<file path="src/rtl/fetch_pkg.sv">
// Shared types and constants for the instruction fetch front end.
package fetch_pkg;

    localparam int IW = 17;
    localparam int AW = 16;

    // One fetched instruction together with the PC it was read from.
    typedef struct packed {
        logic [IW-1:0] instr;
        logic [AW-1:0] pc;
    } fetch_entry_t;

    // Word-addressed sequential PC; wraps 16'hFFFF -> 16'h0000 naturally.
    function automatic logic [AW-1:0] next_pc(input logic [AW-1:0] pc);
        return pc + 1'b1;
    endfunction

endpackage

</file>
<file path="src/rtl/fetch_fifo.sv">
// Synchronous FIFO of fetch entries with single-cycle flush and
// combinational head output. Caller must not push into a full FIFO
// unless it also pops in the same cycle.
module fetch_fifo
    import fetch_pkg::*;
#(
    parameter int DEPTH = 4
) (
    input  logic                     clk,
    input  logic                     rst,
    input  logic                     i_push,
    input  logic                     i_pop,
    input  logic                     i_flush,
    input  fetch_entry_t             i_data,
    output fetch_entry_t             o_head,
    output logic [$clog2(DEPTH):0]   o_count
);

    localparam int PW = $clog2(DEPTH);
    localparam int CW = PW + 1;

    fetch_entry_t    r_mem [DEPTH];
    logic [PW-1:0]   r_rd_ptr;
    logic [PW-1:0]   r_wr_ptr;
    logic [CW-1:0]   r_count;
    logic            w_do_push;
    logic            w_do_pop;

    // Flush and reset both suppress any push/pop of the same cycle.
    always_comb begin
        w_do_push = i_push & ~i_flush & ~rst;
        w_do_pop  = i_pop  & ~i_flush & ~rst;
    end

    // Pointer and occupancy tracking; pointers wrap modulo DEPTH.
    always_ff @(posedge clk) begin
        if (rst || i_flush) begin
            r_rd_ptr <= '0;
            r_wr_ptr <= '0;
            r_count  <= '0;
        end else begin
            if (w_do_push) begin
                r_wr_ptr <= r_wr_ptr + 1'b1;
            end
            if (w_do_pop) begin
                r_rd_ptr <= r_rd_ptr + 1'b1;
            end
            case ({w_do_push, w_do_pop})
                2'b10:   r_count <= r_count + 1'b1;
                2'b01:   r_count <= r_count - 1'b1;
                default: r_count <= r_count;
            endcase
        end
    end

    // Storage array; contents need no reset because count gates validity.
    always_ff @(posedge clk) begin
        if (w_do_push) begin
            r_mem[r_wr_ptr] <= i_data;
        end
    end

    assign o_head  = r_mem[r_rd_ptr];
    assign o_count = r_count;

endmodule

</file>
<file path="src/rtl/instr_fetch_queue.sv">
// Fetch-stage front end: owns the PC, drives the instruction memory read
// port, queues returned instructions with their PC and hands them to decode
// through a valid/ready handshake. A redirect flushes queued work.
module instr_fetch_queue
    import fetch_pkg::*;
#(
    parameter int            DEPTH    = 4,
    parameter logic [AW-1:0] RESET_PC = 16'h0000
) (
    input  logic          clk,
    input  logic          rst,
    output logic [AW-1:0] im_addr,
    output logic          im_rd_en,
    input  logic [IW-1:0] im_instr,
    input  logic          redirect_valid,
    input  logic [AW-1:0] redirect_pc,
    output logic          instr_valid,
    output logic [IW-1:0] instr_out,
    output logic [AW-1:0] pc_out,
    input  logic          instr_ready
);

    localparam int            CW   = $clog2(DEPTH) + 1;
    localparam logic [CW-1:0] FULL = CW'(DEPTH);

    logic [AW-1:0] r_pc;
    logic [CW-1:0] w_count;
    logic          w_pop;
    logic          w_fetch;
    fetch_entry_t  w_push_data;
    fetch_entry_t  w_head;

    // Fetch gating: a full queue may still fetch when it is popped this cycle.
    always_comb begin
        instr_valid = (w_count != '0);
        w_pop       = instr_valid & instr_ready;
        w_fetch     = ~rst & ~redirect_valid & ((w_count < FULL) | w_pop);
        w_push_data = '{instr: im_instr, pc: r_pc};
    end

    // Program counter: reset beats redirect, redirect beats sequential fetch.
    always_ff @(posedge clk) begin
        if (rst) begin
            r_pc <= RESET_PC;
        end else if (redirect_valid) begin
            r_pc <= redirect_pc;
        end else if (w_fetch) begin
            r_pc <= next_pc(r_pc);
        end
    end

    // The IM returns data on the falling edge of the fetch cycle, so the
    // push happens at the rising edge that closes that same cycle.
    fetch_fifo #(
        .DEPTH (DEPTH)
    ) u_fifo (
        .clk     (clk),
        .rst     (rst),
        .i_push  (w_fetch),
        .i_pop   (w_pop),
        .i_flush (redirect_valid),
        .i_data  (w_push_data),
        .o_head  (w_head),
        .o_count (w_count)
    );

    assign im_addr   = r_pc;
    assign im_rd_en  = w_fetch;
    assign instr_out = w_head.instr;
    assign pc_out    = w_head.pc;

endmodule

</file>
<file path="config.mk">
export PLATFORM = asap7
export DESIGN_NAME = instr_fetch_queue
export DESIGN_NICKNAME = d
export VERILOG_FILES = /design/src/rtl/fetch_pkg.sv /design/src/rtl/fetch_fifo.sv /design/src/rtl/instr_fetch_queue.sv
export SDC_FILE = /design/constraint.sdc
export NUM_CORES = 1
export LEC_CHECK = 0
export BUFFER_PORTS_ARGS = -buffer_cell BUFx2_ASAP7_75t_R
export CORE_MARGIN = 1
export CORE_UTILIZATION = 55
export CORNER = BC
export CTS_BUF_LIST = BUFx8_ASAP7_75t_R
export DETAILED_ROUTE_END_ITERATION = 8
export PLACE_DENSITY = 0.89
export SETUP_SLACK_MARGIN = 20.0
export SYNTH_ARGS = -nofsm -noshare
export SYNTH_HDL_FRONTEND = slang
export SYNTH_SLANG_ARGS = --single-unit
export TNS_END_PERCENT = 100
</file>
<file path="constraint.sdc">
# times in ps, capacitances in fF
create_clock -name clk -period 330 [get_ports clk]
set_input_delay 33 -clock clk [delete_from_list [all_inputs] [get_ports clk]]
set_output_delay 33 -clock clk [all_outputs]
set_load 2 [all_outputs]
</file>
# Word level (Yosys, flattened, before mapping)
# Memory sizes are Yosys's and may differ from the RTL's. A register that Yosys moved wholly into a read port is not among the register bits.
# Index checks and enable logic that the tools add are counted.
[totals]
reg_bits = 23
ram_bits = 132
elab_cells = 34
memories = 1
[classes]
add_sub_neg = 5
order_cmp = 1
eq_ne = 2
n_mux = 7
n_bitwise = 10
n_reduce_logical = 4
[memory_table]
columns = ["memory", "depth", "width", "read_ports", "rd_ports_with_merged_regs", "wr", "line_no", "text"]
rows = [
  ["u_fifo.r_mem", 4, 33, 1, 1, 1, "fetch_fifo.sv:22", "fetch_entry_t r_mem [DEPTH];"],
]
[ops]
columns = ["cell", "count"]
rows = [
  ["$mux 16", 2],
  ["$add 16x1->16 const B", 1],
  ["$and 1x1->1", 7],
  ["$pmux 3 s2", 1],
  ["$add 2x1->2 const B", 2],
  ["$mux 2", 2],
  ["$reduce_bool 2->1", 2],
  ["$add 3x1->3 const B", 1],
  ["$lt 3x3->1 const B", 1],
  ["$reduce_bool 3->1", 1],
  ["$sub 3x1->3 const B", 1],
  ["$eq 2x1->1 const B", 1],
  ["$eq 2x2->1 const B", 1],
  ["$mux 1", 2],
  ["$not 1->1", 2],
  ["$logic_or 1x1->1", 1],
  ["$or 1x1->1", 1],
]

# Depth between registers and ports, before layout
# Gate-level depths: netlist (run 1).
[logic_depth]
depth_word = 8
ltp_mapped = 7
depth_no_buf = 5

# Modules after synthesis
# From an unflattened synthesis (run 1), not the netlist that was laid out.
[hier_totals]
cells_unflattened = 846
hier_area_um2 = 105.690
[modules_own_cells]
columns = ["mod", "n_inst", "cells_each", "area_each_um2"]
rows = [
  ["fetch_fifo", 1, 725, 91.329],
  ["instr_fetch_queue", 1, 121, 14.361],
]

# Worst setup path after synthesis (run 1)
# No wires, ideal clock.
[synth_timing]
kind = "register to register"
start = "register u_fifo.r_count[2], in the netlist u_fifo.o_count[2]"
end = "memory u_fifo.r_mem[0][11] (netlist bit)"
setup_ps = 15.0
arrival_time_ps = 166.6
required_ps = 315.0
slack_ps = 148.3
stages_incl_launch_ff = 7
cell_sequence = "DFFHQNx1 -> OR2x2 -> BUFx6f -> AND4x1 -> BUFx3 -> BUFx6f -> OA21x2"
[synth_via]
elab_chain_len = 8
word_cells_on_any_way = 9
[synth_rtl]
columns = ["element", "line_no", "text"]
rows = [
  ["from (decl)", "fetch_fifo.sv:25", "logic [CW-1:0] r_count;"],
  ["from (signal assigned)", "fetch_fifo.sv:49", "2'b10: r_count <= r_count + 1'b1;"],
  ["from (signal assigned)", "fetch_fifo.sv:50", "2'b01: r_count <= r_count - 1'b1;"],
  ["from (signal assigned)", "fetch_fifo.sv:51", "default: r_count <= r_count;"],
  ["branches (longest 2 deep; another with $lt 3x3->1)", "--", ""],
  ["$or 1x1->1 (*)", "instr_fetch_queue.sv:37", "w_fetch = ~rst & ~redirect_valid & ((w_count < FULL) | w_pop);"],
  ["$and 1x1->1 (*)", "instr_fetch_queue.sv:37", ""],
  ["$and 1x1->1 (*) (2 in a row)", "fetch_fifo.sv:31", "w_do_push = i_push & ~i_flush & ~rst;"],
  ["$mux 1 (*)", "fetch_fifo.sv:58", "if (w_do_push) begin"],
  ["$mux 1 (not written as such) (*)", "fetch_fifo.sv:59", "r_mem[r_wr_ptr] <= i_data;"],
  ["to (decl)", "fetch_fifo.sv:22", ""],
]
# Mark *: on every way between the ends.

==> key figures, run 1 <==
Placed design
  • DP Area: 114 sq um
  • IO Port Bufs: 87
  • Estimated wirelength of the detail-placed design: 1.34 mm
  • Routability cong.: 0.535

Worst setup path
  • Data required, critical path: 297 ps
  • Slowest CP cell: OA211x2
  • Worst setup EP type: output port
  • CP Class: reg2out
  • Crit Reg-Reg Startpoint: u_fifo.o_count[2]$_SDFFE_PP0P_
  • CP Launch Type: flop
  • Critical Path End: pc_out[14]
  • Critical path peak fanout: 33
  • CP max stage delay: 60 ps
  • Worst path cell trace: INVx1, OA211x2, AO21x1, BUFx2
  • Critical Path AT: 248 ps
  • R2R Setup Slk: 86 ps
  • Worst R2R End: u_fifo.r_mem[3][2]$_DFFE_PP_
  • Register-to-Register Path Depth: 4

Clock network
  • H-tree depth: 4
  • Clk Tree Root Cell: BUFx8
  • Clock insertion delay at the later pin of the skew report: 50 ps
  • Sink Count: 157
  • Clk pin slew, worst setup/hold paths: 14 ps
  • Maximum clock path buffer count: 2
  • CTS buffer count: 17
  • CTS tree: done

Timing
  • Max Slew Vio Count: 0
  • Tightest Pin Transition: 163 ps
  • Setup TNS: 0 ps
  • Final period utilization: 0.851
  • Fin crit period: 281 ps
  • Clk_skew: 5.02 ps
  • Fmax: 3560 MHz
  • RSZ-0062 raised after global routing: false
  • Setup Viol. Count Final: 0
  • Final hold vios: 0
  • Max_slew headroom: 0.491

Drt
  • Total wire length: 2.01 mm
  • Drt first pass iters: 4
  • Initial DRC Count: 139
  • Vias per inst: 7.00
  • Vias: 7,353
  • Routed WL per cell: 1.92 microns
  • Post-route ant nets: 0
  • DR DRC count: 0

Global route
  • GRT Util Overall: 0.0952
  • Largest net degree at the start of global routing: 68
  • Total congestion overflow: 0
  • Vias in the first global route: 6,901
  • First-pass GRT wire length: 3.27 mm

Floorplan
  • Die height: 16.1 microns
  • CORE AREA: 198 sq um
  • Std-Cell Rows: 52
  • Die W: 16.1 microns
  • Initial Util: 0.555
  • Die Area: 260 sq um
  • IO Pins: 88

Cells and area
  • Final Cell Area: 120 sq um
  • Final core occ: 0.606
  • Layout Area Growth over Synthesis: 9.31%
  • Ant diodes: 0
  • Fin nets: 971
  • Share of post-route cells with drive strength above 1: 0.356

Run
  • Maxcap violations: 0

Logic synthesis
  • Top cell type's share of synthesized area: 0.417
  • Yosys warning total: 1
  • Gate Count Post-Synth: 873
  • Synthesized Nets: 910
  • Average size of a mapped cell: 0.126 sq um
  • Post-synth cell types: 39
  • Post-Syn Area: 110 sq um
  • Post-synth top cells: DFFHQNx1, AO21x1, INVx1, NOR2x1, AND2x2
  • Most common cell in the netlist: DFFHQNx1
  • Synth Flop Type: DFFHQNx1
  • Sequential-to-total area share from yosys stat: 0.417
  • Yosys reg bits: 157
  • Largest cells by area after synthesis: DFFHQNx1, AO21x1, NOR2x1
  • Area leader, netlist: DFFHQNx1
  • Post-synth ARST share: 0

Worst hold path
  • Worst Hold Class: in2reg

Pwr
  • VDD IR max: 0.00446 V
  • Leak: 76.5 nW
  • Power per cell area: 15,700 mW/mm^2
  • Seq pwr share: 0.506
  • Clock share of power: 0.312
  • Sw frac: 0.289
  • Switching pwr: 544 uW
  • Internal power: 1.33 mW
  • Comb power frac: 0.182

Run status
  • Status: finished, final reports clean
==> worst max-delay path, delay by kind of cell (launching register included) <==
family / cells / cell delay (ps)
compound gates: 2 / 79
buf+inv: 2 / 74
flops: 1 / 40
==> flip-flops by register name, summed over array words and instances (netlist names), named ones only <==
register	cells
im_addr	16
u_fifo.o_count	3
u_fifo.r_wr_ptr	2
u_fifo.r_mem	132
u_fifo.r_rd_ptr	2
==> worst min-delay path by stage <==
stage                                 start                       endpoint  slack (ps)  cells past startpoint
2_1_floorplan  u_fifo.r_mem[2][0]$_DFFE_PP_   u_fifo.r_mem[2][0]$_DFFE_PP_          37                      1
3_5_place_dp   u_fifo.r_mem[2][7]$_DFFE_PP_   u_fifo.r_mem[2][7]$_DFFE_PP_          38                      1
4_1_cts                         im_instr[6]  u_fifo.r_mem[1][22]$_DFFE_PP_        0.04                      2
6_report                       im_instr[15]  u_fifo.r_mem[1][31]$_DFFE_PP_           2                      2
5_1_grt                        im_instr[14]  u_fifo.r_mem[1][30]$_DFFE_PP_         0.7                      2
3_3_place_gp   u_fifo.r_mem[2][0]$_DFFE_PP_   u_fifo.r_mem[2][0]$_DFFE_PP_          37                      1
==> layout make-up <==
type | instances | area (sq um)
well taps | 104 | 3.03
fillers | 952 | 77.9
multi-input cells | 550 | 53.0
inverters | 94 | 4.13
clock buffers | 17 | 2.97
repair buffers | 114 | 8.66
clock inverters | 15 | 2.39
flip-flops and latches | 157 | 45.8
==> layer usage <==
| metal | routed length, microns | share of wire | GRT usage |
|---|---|---|---|
| M2 | 788 | 0.39 | 0.221 |
| M3 | 990 | 0.49 | 0.189 |
| M4 | 181 | 0.090 | 0.0267 |
| M5 | 54 | 0.027 | 0.0274 |
| M6 | 0 | 0 | 0 |
| M7 | 0 | 0 | 0 |
==> power by group through the flow <==
stage | clock, mW | sequential (mW) | combinational (mW)
final | 0.587 | 0.950 | 0.342
after global routing | 0.611 | 0.954 | 0.359
after floorplan | 0 | 0.955 | 0.284
after detailed placement | 0 | 0.973 | 0.337
after CTS | 0.588 | 0.950 | 0.342
after global placement | 0 | 0.971 | 0.333
==> stage by stage <==
step / setup slack [ps] / std cells / total power, mW / hold WS [ps]
CTS: 49.4 / 1045 / 1.88 / 0.0431
global placement: 80.0 / 1004 / 1.30 / 37.2
global route: 39.7 / 1051 / 1.93 / 0.699
floorplan: 148 / 873 / 1.24 / 36.5
finish: 49.2 / 1051 / 1.88 / 2.06
detailed placement: 76.4 / 1004 / 1.31 / 37.5
==> layout by cell type (no fill, tap or decap), drive strengths merged <==
master and count:
AO22 1, OAI21 3, AND3 6, AO32 8
AND2 74, AOI221 1, OR2 8, XOR2 1
OAI22 1, OR4 10, NAND3 1, AND4 5
BUF 131, AO21 146, OA21 41, OR5 2
OA211 41, NOR2 78, AOI21 35, AND5 1
AO31 2, INV 105, DFFHQN 157, NAND2 68
CKINVDC 4, AO221 1, OR3 11, XNOR2 5
==> cells by family after synthesis <==
logic type | share of synthesized area
buffers and inverters | 0.100
AOI/OAI and AO/OA | 0.259
and+or+nand+nor | 0.215
DFF | 0.417
xor gates and xnor gates | 0.00890
==> what timing repair did <==
action                                 4_1_cts  5_1_grt
hold buffers                                 9        6
endpoints found under the hold margin       16        9
setup buffers                                0        0
gates resized for setup                      0        0
(Power assumes the default switching activity.)
==> inputs of run 2 (changes only) <==
--- a/config.mk
+++ b/config.mk
@@ -5,13 +5,14 @@
 export SDC_FILE = /design/constraint.sdc
 export NUM_CORES = 1
 export LEC_CHECK = 0
-export BUFFER_PORTS_ARGS = -buffer_cell BUFx2_ASAP7_75t_R
 export CORE_MARGIN = 1
 export CORE_UTILIZATION = 55
 export CORNER = BC
 export CTS_BUF_LIST = BUFx8_ASAP7_75t_R
 export DETAILED_ROUTE_END_ITERATION = 8
-export PLACE_DENSITY = 0.89
+export DONT_BUFFER_PORTS = 1
+export PLACE_DENSITY = 0.85
+export REMOVE_ABC_BUFFERS = 1
 export SETUP_SLACK_MARGIN = 20.0
 export SYNTH_ARGS = -nofsm -noshare
 export SYNTH_HDL_FRONTEND = slang
==> run 2 against run 1 <==
Net effect: utilization decreased by 2.8 points; sequential power barely moved; sequential share of layout area grew 1.9 points; wire length decreased by 0.30%; clock power shrank 7.3%; cell count down 5.6%; sequential cell count did not move; die area stayed put.
==> key figures, run 2 (synthesis gave the netlist of run 1 again) <==
Placed design
  • Estimated wirelength of the detail-placed design: 1.32 mm (was 1.34 mm)
  • Place WS: 113 ps (was 76.4 ps)
  • Routability cong.: 0.536 (was 0.535)
  • IO Port Bufs: 0 (was 87)

Pwr
  • Power per cell area: 15,700 mW/mm^2 (about the same)
  • VDD IR max: 0.00412 V (was 0.00446 V)
  • Leak: 73.3 nW (was 76.5 nW)

Worst setup path
  • CP Launch Type: flop (unchanged)
  • Data required, critical path: 297 ps (about the same)
  • Crit Reg-Reg Startpoint: u_fifo.o_count[2]$_SDFFE_PP0P_ (unchanged)
  • Critical Path AT: 246 ps (was 248 ps)
  • Critical path peak fanout: 68 (was 33)
  • CP Class: reg2out (unchanged)
  • Worst setup EP type: output port (unchanged)

Run
  • Maxcap violations: 0 (unchanged)

Timing
  • Final period utilization: 0.845 (was 0.851)
  • Final hold vios: 0 (unchanged)
  • Setup TNS: 0 ps (unchanged)
  • Tightest Pin Transition: 171 ps (was 163 ps)
  • Setup Viol. Count Final: 0 (unchanged)
  • Max_slew headroom: 0.467 (was 0.491)
  • Clk_skew: 3.37 ps (was 5.02 ps)
  • Fmax: 3590 MHz (was 3560 MHz)
  • RSZ-0062 raised after global routing: false (unchanged)
  • Final worst slack: 51.1 ps (was 49.2 ps)
  • Max Slew Vio Count: 0 (unchanged)
  • Fin crit period: 279 ps (was 281 ps)

Drt
  • Drt first pass iters: 6 (was 4)
  • Initial DRC Count: 141 (was 139)
  • Top sig layer: M5 (unchanged)
  • M3 wire len: 957 microns (was 990 microns)
  • M2 WL: 772 microns (was 788 microns)
  • DR DRC count: 0 (unchanged)
  • Vias per inst: 7.31 (was 7.00)
  • Vias: 7,250 (was 7,353)
  • M4 WL post-DR: 227 microns (was 181 microns)
  • Total wire length: 2.01 mm (about the same)
  • Routed WL per cell: 2.02 microns (was 1.92 microns)
  • Post-route ant nets: 0 (unchanged)

Global route
  • First-pass GRT wire length: 3.21 mm (was 3.27 mm)
  • Largest net degree at the start of global routing: 69 (was 68)
  • GRT Util Overall: 0.0945 (was 0.0952)
  • Total congestion overflow: 0 (unchanged)
  • Vias in the first global route: 6,651 (was 6,901)

Floorplan
  • Die height: 16.1 microns (unchanged)
  • Initial Util: 0.555 (unchanged)
  • Die W: 16.1 microns (unchanged)
  • Die Area: 260 sq um (unchanged)
  • IO Pins: 88 (unchanged)
  • CORE AREA: 198 sq um (unchanged)
  • Std-Cell Rows: 52 (unchanged)

Cells and area
  • Number of flip-flops in the largest register: 132 (unchanged)
  • Final core occ: 0.578 (was 0.606)
  • Most flop-heavy register: u_fifo.r_mem (unchanged)
  • Most frequent cells in the layout: DFFHQNx1, AO21x1, INVx1, NOR2x1, AND2x2 (was DFFHQNx1, AO21x1, BUFx2, INVx1, NOR2x1)
  • Layout Area Growth over Synthesis: 4.22% (was 9.31%)
  • Ant diodes: 0 (unchanged)
  • # fillers: 977 (was 952)
  • Multi-input logic area: 53.0 sq um (unchanged)
  • Most common cell after layout, fill and taps aside: DFFHQNx1 (unchanged)
  • Register area: 45.8 sq um (unchanged)
  • Share of post-route cells with drive strength above 1: 0.312 (was 0.356)
  • Fin nets: 913 (was 971)

Clock network
  • Post-CTS Repair Setup Buffers: 0 (unchanged)
  • H-tree depth: 4 (unchanged)
  • Maximum clock path buffer count: 2 (unchanged)
  • Clk pin slew, worst setup/hold paths: 15 ps (was 14 ps)
  • CTS buffer count: 17 (unchanged)
  • Resize count post-CTS: 0 (unchanged)
  • Sink Count: 157 (unchanged)
  • Hold buffers post-CTS: 38 (was 9)
  • Clk Tree Root Cell: BUFx8 (unchanged)
  • CTS tree: done (unchanged)
  • Clock insertion delay at the later pin of the skew report: 48 ps (was 50 ps)

Worst hold path
  • Hold Startpoint: im_instr[14] (was im_instr[15])
  • Worst Hold Class: in2reg (unchanged)

Run status
  • Status: finished, final reports clean (unchanged)
==> run 2: power breakdown <==
part / internal [mW] / switching [mW]
logic: 0.166 / 0.138
clock network: 0.257 / 0.287
registers: 0.872 / 0.0774
total: 1.29 / 0.502
==> run 2: per-layer routing <==
metal  up-vias  GRT usage
M3         427      0.184
M1        2869          -
M2        3898      0.218
M5           0     0.0234
M7           -          0
M4          56     0.0371
M6           0          0
==> run 2: critical path, stage by stage, from the launching register on <==
cell and delay (ps):
DFFHQNx3 52, BUFx6f 22, NAND2x1 31, OA211x2 24, AO21x1 16
==> run 2: per-stage QoR <==
stage          area [sq um]  hold WS [ps]  cells  total power, mW
6_report                114          1.41    992             1.80
3_5_place_dp            107          29.0    915             1.26
2_1_floorplan           103          27.7    801             1.23
3_3_place_gp            107          29.0    915             1.26
5_1_grt                 114        0.0405    992             1.84
4_1_cts                 114         0.211    984             1.80
==> run 2: layout make-up <==
class	instances	share of cell area
tap	104	0.0265
sequential	157	0.400
clock inverter	14	0.0103
inverter	94	0.0361
clock buffer	17	0.0260
timing repair buffer	56	0.0375
multi-input combinational	550	0.463
==> run 2: worst paths after layout <==
check,slack [ps],cells after the start,end
max reg2reg,94,5,u_fifo.r_mem[0][19]$_DFFE_PP_
min reg2reg,38,1,u_fifo.r_mem[2][1]$_DFFE_PP_
min,1,2,u_fifo.r_mem[1][30]$_DFFE_PP_
max,51,4,pc_out[14]
==> inputs of run 3 (changes only) <==
--- a/config.mk
+++ b/config.mk
@@ -5,6 +5,7 @@
 export SDC_FILE = /design/constraint.sdc
 export NUM_CORES = 1
 export LEC_CHECK = 0
+export ABC_AREA = 1
 export CORE_MARGIN = 1
 export CORE_UTILIZATION = 55
 export CORNER = BC
==> constraint.sdc (replaced) <==
# times in ps, capacitances in fF
create_clock -name clk -period 280 [get_ports clk]
set_input_delay 28 -clock clk [delete_from_list [all_inputs] [get_ports clk]]
set_output_delay 28 -clock clk [all_outputs]
set_load 2 [all_outputs]
==> run 3 against run 2 <==
Net effect: synthesized cell count decreased by 7.8%; global-route usage about the same; setup slack got worse by 30 ps; first-iteration DRC count increased by 35%; sequential power increased by 15%; die area decreased by 3.8%; count of clock-buffer cells in the layout unchanged; largest cell class unchanged; highest routed layer unchanged.
==> key figures, run 3 <==
Logic synthesis
  • Yosys warning total: 1 (unchanged)
  • Post-synth top cells: AO21x1, DFFHQNx1, NAND2x1, NOR2x1, OA21x2 (was DFFHQNx1, AO21x1, INVx1, NOR2x1, AND2x2)
  • Post-synthesis compound-gate area fraction: 0.293 (was 0.259)
  • Post-synth ARST share: 0 (unchanged)
  • Gate Count Post-Synth: 805 (was 873)
  • Sequential-to-total area share from yosys stat: 0.436 (was 0.417)
  • Area leader, netlist: DFFHQNx1 (unchanged)
  • Largest family of logic cells by synthesized area: compound AO/OA/AOI/OAI gates (unchanged)
  • Post-Syn Area: 105 sq um (was 110 sq um)
  • XOR/XNOR Fraction of Synth Area: 0.00458 (was 0.00890)
  • Post-synthesis adder-cell area fraction: 0 (unchanged)
  • Most common cell in the netlist: AO21x1 (was DFFHQNx1)
  • Simple-Gate Fraction of Synth Area: 0.206 (was 0.215)
  • Post-synth cell types: 28 (was 39)
  • Average size of a mapped cell: 0.130 sq um (was 0.126 sq um)
  • Top cell type's share of synthesized area: 0.436 (was 0.417)
  • Yosys reg bits: 157 (unchanged)
  • Synth Flop Type: DFFHQNx1 (unchanged)
  • Largest cells by area after synthesis: DFFHQNx1, AO21x1, NAND2x1 (was DFFHQNx1, AO21x1, NOR2x1)

Worst setup path
  • Most used cell, CP: AO21x1
  • Critical Path AT: 230 ps (was 246 ps)
  • Largest delay share family, worst path: buffers and inverters (was flip-flops)
  • CP Launch Type: flop (unchanged)
  • CP max stage delay: 50 ps (was 52 ps)
  • Worst path cell trace: BUFx3, AO21x1, AO21x1, NAND2x1 (was BUFx6f, NAND2x1, OA211x2, AO21x1)
  • Data required, critical path: 252 ps (was 297 ps)
  • Worst setup EP type: output port (unchanged)
  • Slowest CP cell: BUFx3 (was DFFHQNx3)
  • Critical path peak fanout: 66 (was 68)
  • Worst Path Buf+Inv: 1 (unchanged)
  • CP Class: reg2out (unchanged)
  • Crit Reg-Reg Startpoint: u_fifo.o_count[2]$_SDFFE_PP0P_ (unchanged)

Floorplan
  • IO Pins: 88 (unchanged)
  • Initial Util: 0.565 (was 0.555)
  • Std-Cell Rows: 50 (was 52)
  • CORE AREA: 186 sq um (was 198 sq um)
  • Die W: 15.8 microns (was 16.1 microns)
  • Die height: 15.8 microns (was 16.1 microns)
  • Die Area: 250 sq um (was 260 sq um)

Run
  • Maxcap violations: 0 (unchanged)

Run status
  • Status: finished, final reports clean (unchanged)

Cells and area
  • Number of flip-flops in the largest register: 132 (unchanged)
  • Ant diodes: 0 (unchanged)
  • Most flop-heavy register: u_fifo.r_mem (unchanged)
  • Final core occ: 0.624 (was 0.578)
  • Most frequent cells in the layout: AO21x1, DFFHQNx1, NAND2x1, BUFx2, NOR2x1 (was DFFHQNx1, AO21x1, INVx1, NOR2x1, AND2x2)
  • Layout Area Growth over Synthesis: 10.5% (was 4.22%)
  • Fin nets: 915 (was 913)
  • Share of post-route cells with drive strength above 1: 0.275 (was 0.312)
  • Most common cell after layout, fill and taps aside: AO21x1 (was DFFHQNx1)

Drt
  • Initial DRC Count: 191 (was 141)
  • Total wire length: 1.90 mm (was 2.01 mm)
  • M3 wire len: 890 microns (was 957 microns)
  • Vias per inst: 7.13 (was 7.31)
  • M4 WL post-DR: 210 microns (was 227 microns)
  • Routed WL per cell: 1.92 microns (was 2.02 microns)
  • Vias: 7,070 (was 7,250)
  • Drt first pass iters: 4 (was 6)
  • DR DRC count: 0 (unchanged)
  • Post-route ant nets: 0 (unchanged)
  • M2 WL: 746 microns (was 772 microns)

Clock network
  • Clock insertion delay at the later pin of the skew report: 48 ps (about the same)
  • Maximum clock path buffer count: 2 (unchanged)
  • H-tree depth: 4 (unchanged)
  • Sink Count: 157 (unchanged)
  • Clk Tree Root Cell: BUFx8 (unchanged)
  • Post-CTS Repair Setup Buffers: 0 (unchanged)
  • CTS buffer count: 17 (unchanged)
  • CTS tree: done (unchanged)
  • Clk pin slew, worst setup/hold paths: 13 ps (was 15 ps)

Timing
  • RSZ-0062 raised after global routing: false (unchanged)
  • Fin crit period: 258 ps
  • Final hold vios: 0 (unchanged)
  • Max Slew Vio Count: 0 (unchanged)
  • Tightest Pin Transition: 180 ps (was 171 ps)
  • Fmax: 3870 MHz
  • Setup Viol. Count Final: 0 (unchanged)
  • Max_slew headroom: 0.437 (was 0.467)
  • Final worst slack: 21.6 ps (was 51.1 ps)
  • Clk_skew: 3.30 ps (was 3.37 ps)
  • Final period utilization: 0.923
  • WHS: 2.06 ps (was 1.41 ps)
  • Setup TNS: 0 ps (unchanged)

Placed design
  • Place WS: 61.7 ps (was 113 ps)
  • Estimated wirelength of the detail-placed design: 1.20 mm (was 1.32 mm)
  • IO Port Bufs: 0 (unchanged)
  • Routability cong.: 0.528 (was 0.536)

Pwr
  • Final Total Pwr: 2.14 mW (was 1.80 mW)
  • Leak: 71.1 nW (was 73.3 nW)
  • VDD IR max: 0.00476 V (was 0.00412 V)
  • Power per cell area: 18,400 mW/mm^2 (was 15,700 mW/mm^2)

Worst hold path
  • Hold Startpoint: instr_ready (was im_instr[14])
  • Worst Hold Class: in2reg (unchanged)

Global route
  • Total congestion overflow: 0 (unchanged)
  • Largest net degree at the start of global routing: 68 (was 69)
  • GRT Util Overall: 0.0948 (was 0.0945)
  • Vias in the first global route: 6,507 (was 6,651)
  • First-pass GRT wire length: 3.08 mm (was 3.21 mm)
-- run 3: cell types whose count changed after synthesis, sizes merged, moves of 28 or more --
| cell | change |
|---|---|
| NAND2 | +60 |
| OA211 | -40 |
| INV | -65 |
| OA21 | +28 |
| AND2 | -65 |
| AO21 | +56 |
-- run 3: path summary, 6_finish.rpt --
check                                                       end  slack [ps]  depth (start not counted)
worst max-delay path                               instr_out[8]          22                          4
worst min-delay path            u_fifo.r_wr_ptr[0]$_SDFFE_PP0P_           2                          4
worst max register to register    u_fifo.r_mem[3][17]$_DFFE_PP_          27                          8
worst min register to register   u_fifo.o_count[2]$_SDFFE_PP0P_          41                          1
-- run 3: repair_timing --
| action | in CTS | in global routing |
|---|---|---|
| endpoints found under the hold margin | 87 | 0 |
| resized for setup | 0 | 0 |
| hold buffers | 98 | 0 |
-- run 3: through the flow --
stage / cells / cell area [sq um]
after detailed placement: 861 / 104
final: 991 / 116
after global routing: 991 / 116
after global placement: 861 / 104
after floorplan: 748 / 99.9
after CTS: 991 / 116
-- run 3: final cells by class --
type                            count  area, sq um
Fill cell                         953         69.9
Multi-Input combinational cell    562         52.9
Sequential cell                   157         45.8
Tap cell                          100         2.92
Inverter                           29         1.30
Timing Repair Buffer              111         8.57
Clock inverter                     15         1.62
Clock buffer                       17         2.97
-- run 3: report_power, final --
| group | switching (mW) | total, mW | internal [mW] |
|---|---|---|---|
| sequential | 0.0776 | 1.09 | 1.01 |
| clock | 0.355 | 0.665 | 0.310 |
| combinational | 0.164 | 0.383 | 0.219 |
-- run 3: metal layers --
layer	part of all wire	vias up	global-route usage
M1	-	2831	-
M2	0.39	3806	0.218
M3	0.47	372	0.184
M4	0.11	61	0.0351
M5	0.028	0	0.0256
M6	0	0	0
M7	0	-	0
-- run 3: kinds of logic (layout without fill, tap and decap cells) --
| logic type | count (synthesis) | after routing |
|---|---|---|
| and+or+nand+nor | 242 | 242 |
| AOI/OAI and AO/OA | 317 | 317 |
| xor gates and xnor gates | 3 | 3 |
| buffers and inverters | 86 | 172 |
| DFF | 157 | 157 |
-- run 3: worst reg2reg max path, stage by stage, from the launching register on --
cell      delay [ps]
DFFHQNx1          46
INVx1             13
NAND2x1           18
NAND2x2           20
NOR2x2            15
AND2x4            39
NOR2x1            65
AO21x1            20
BUFx2             14
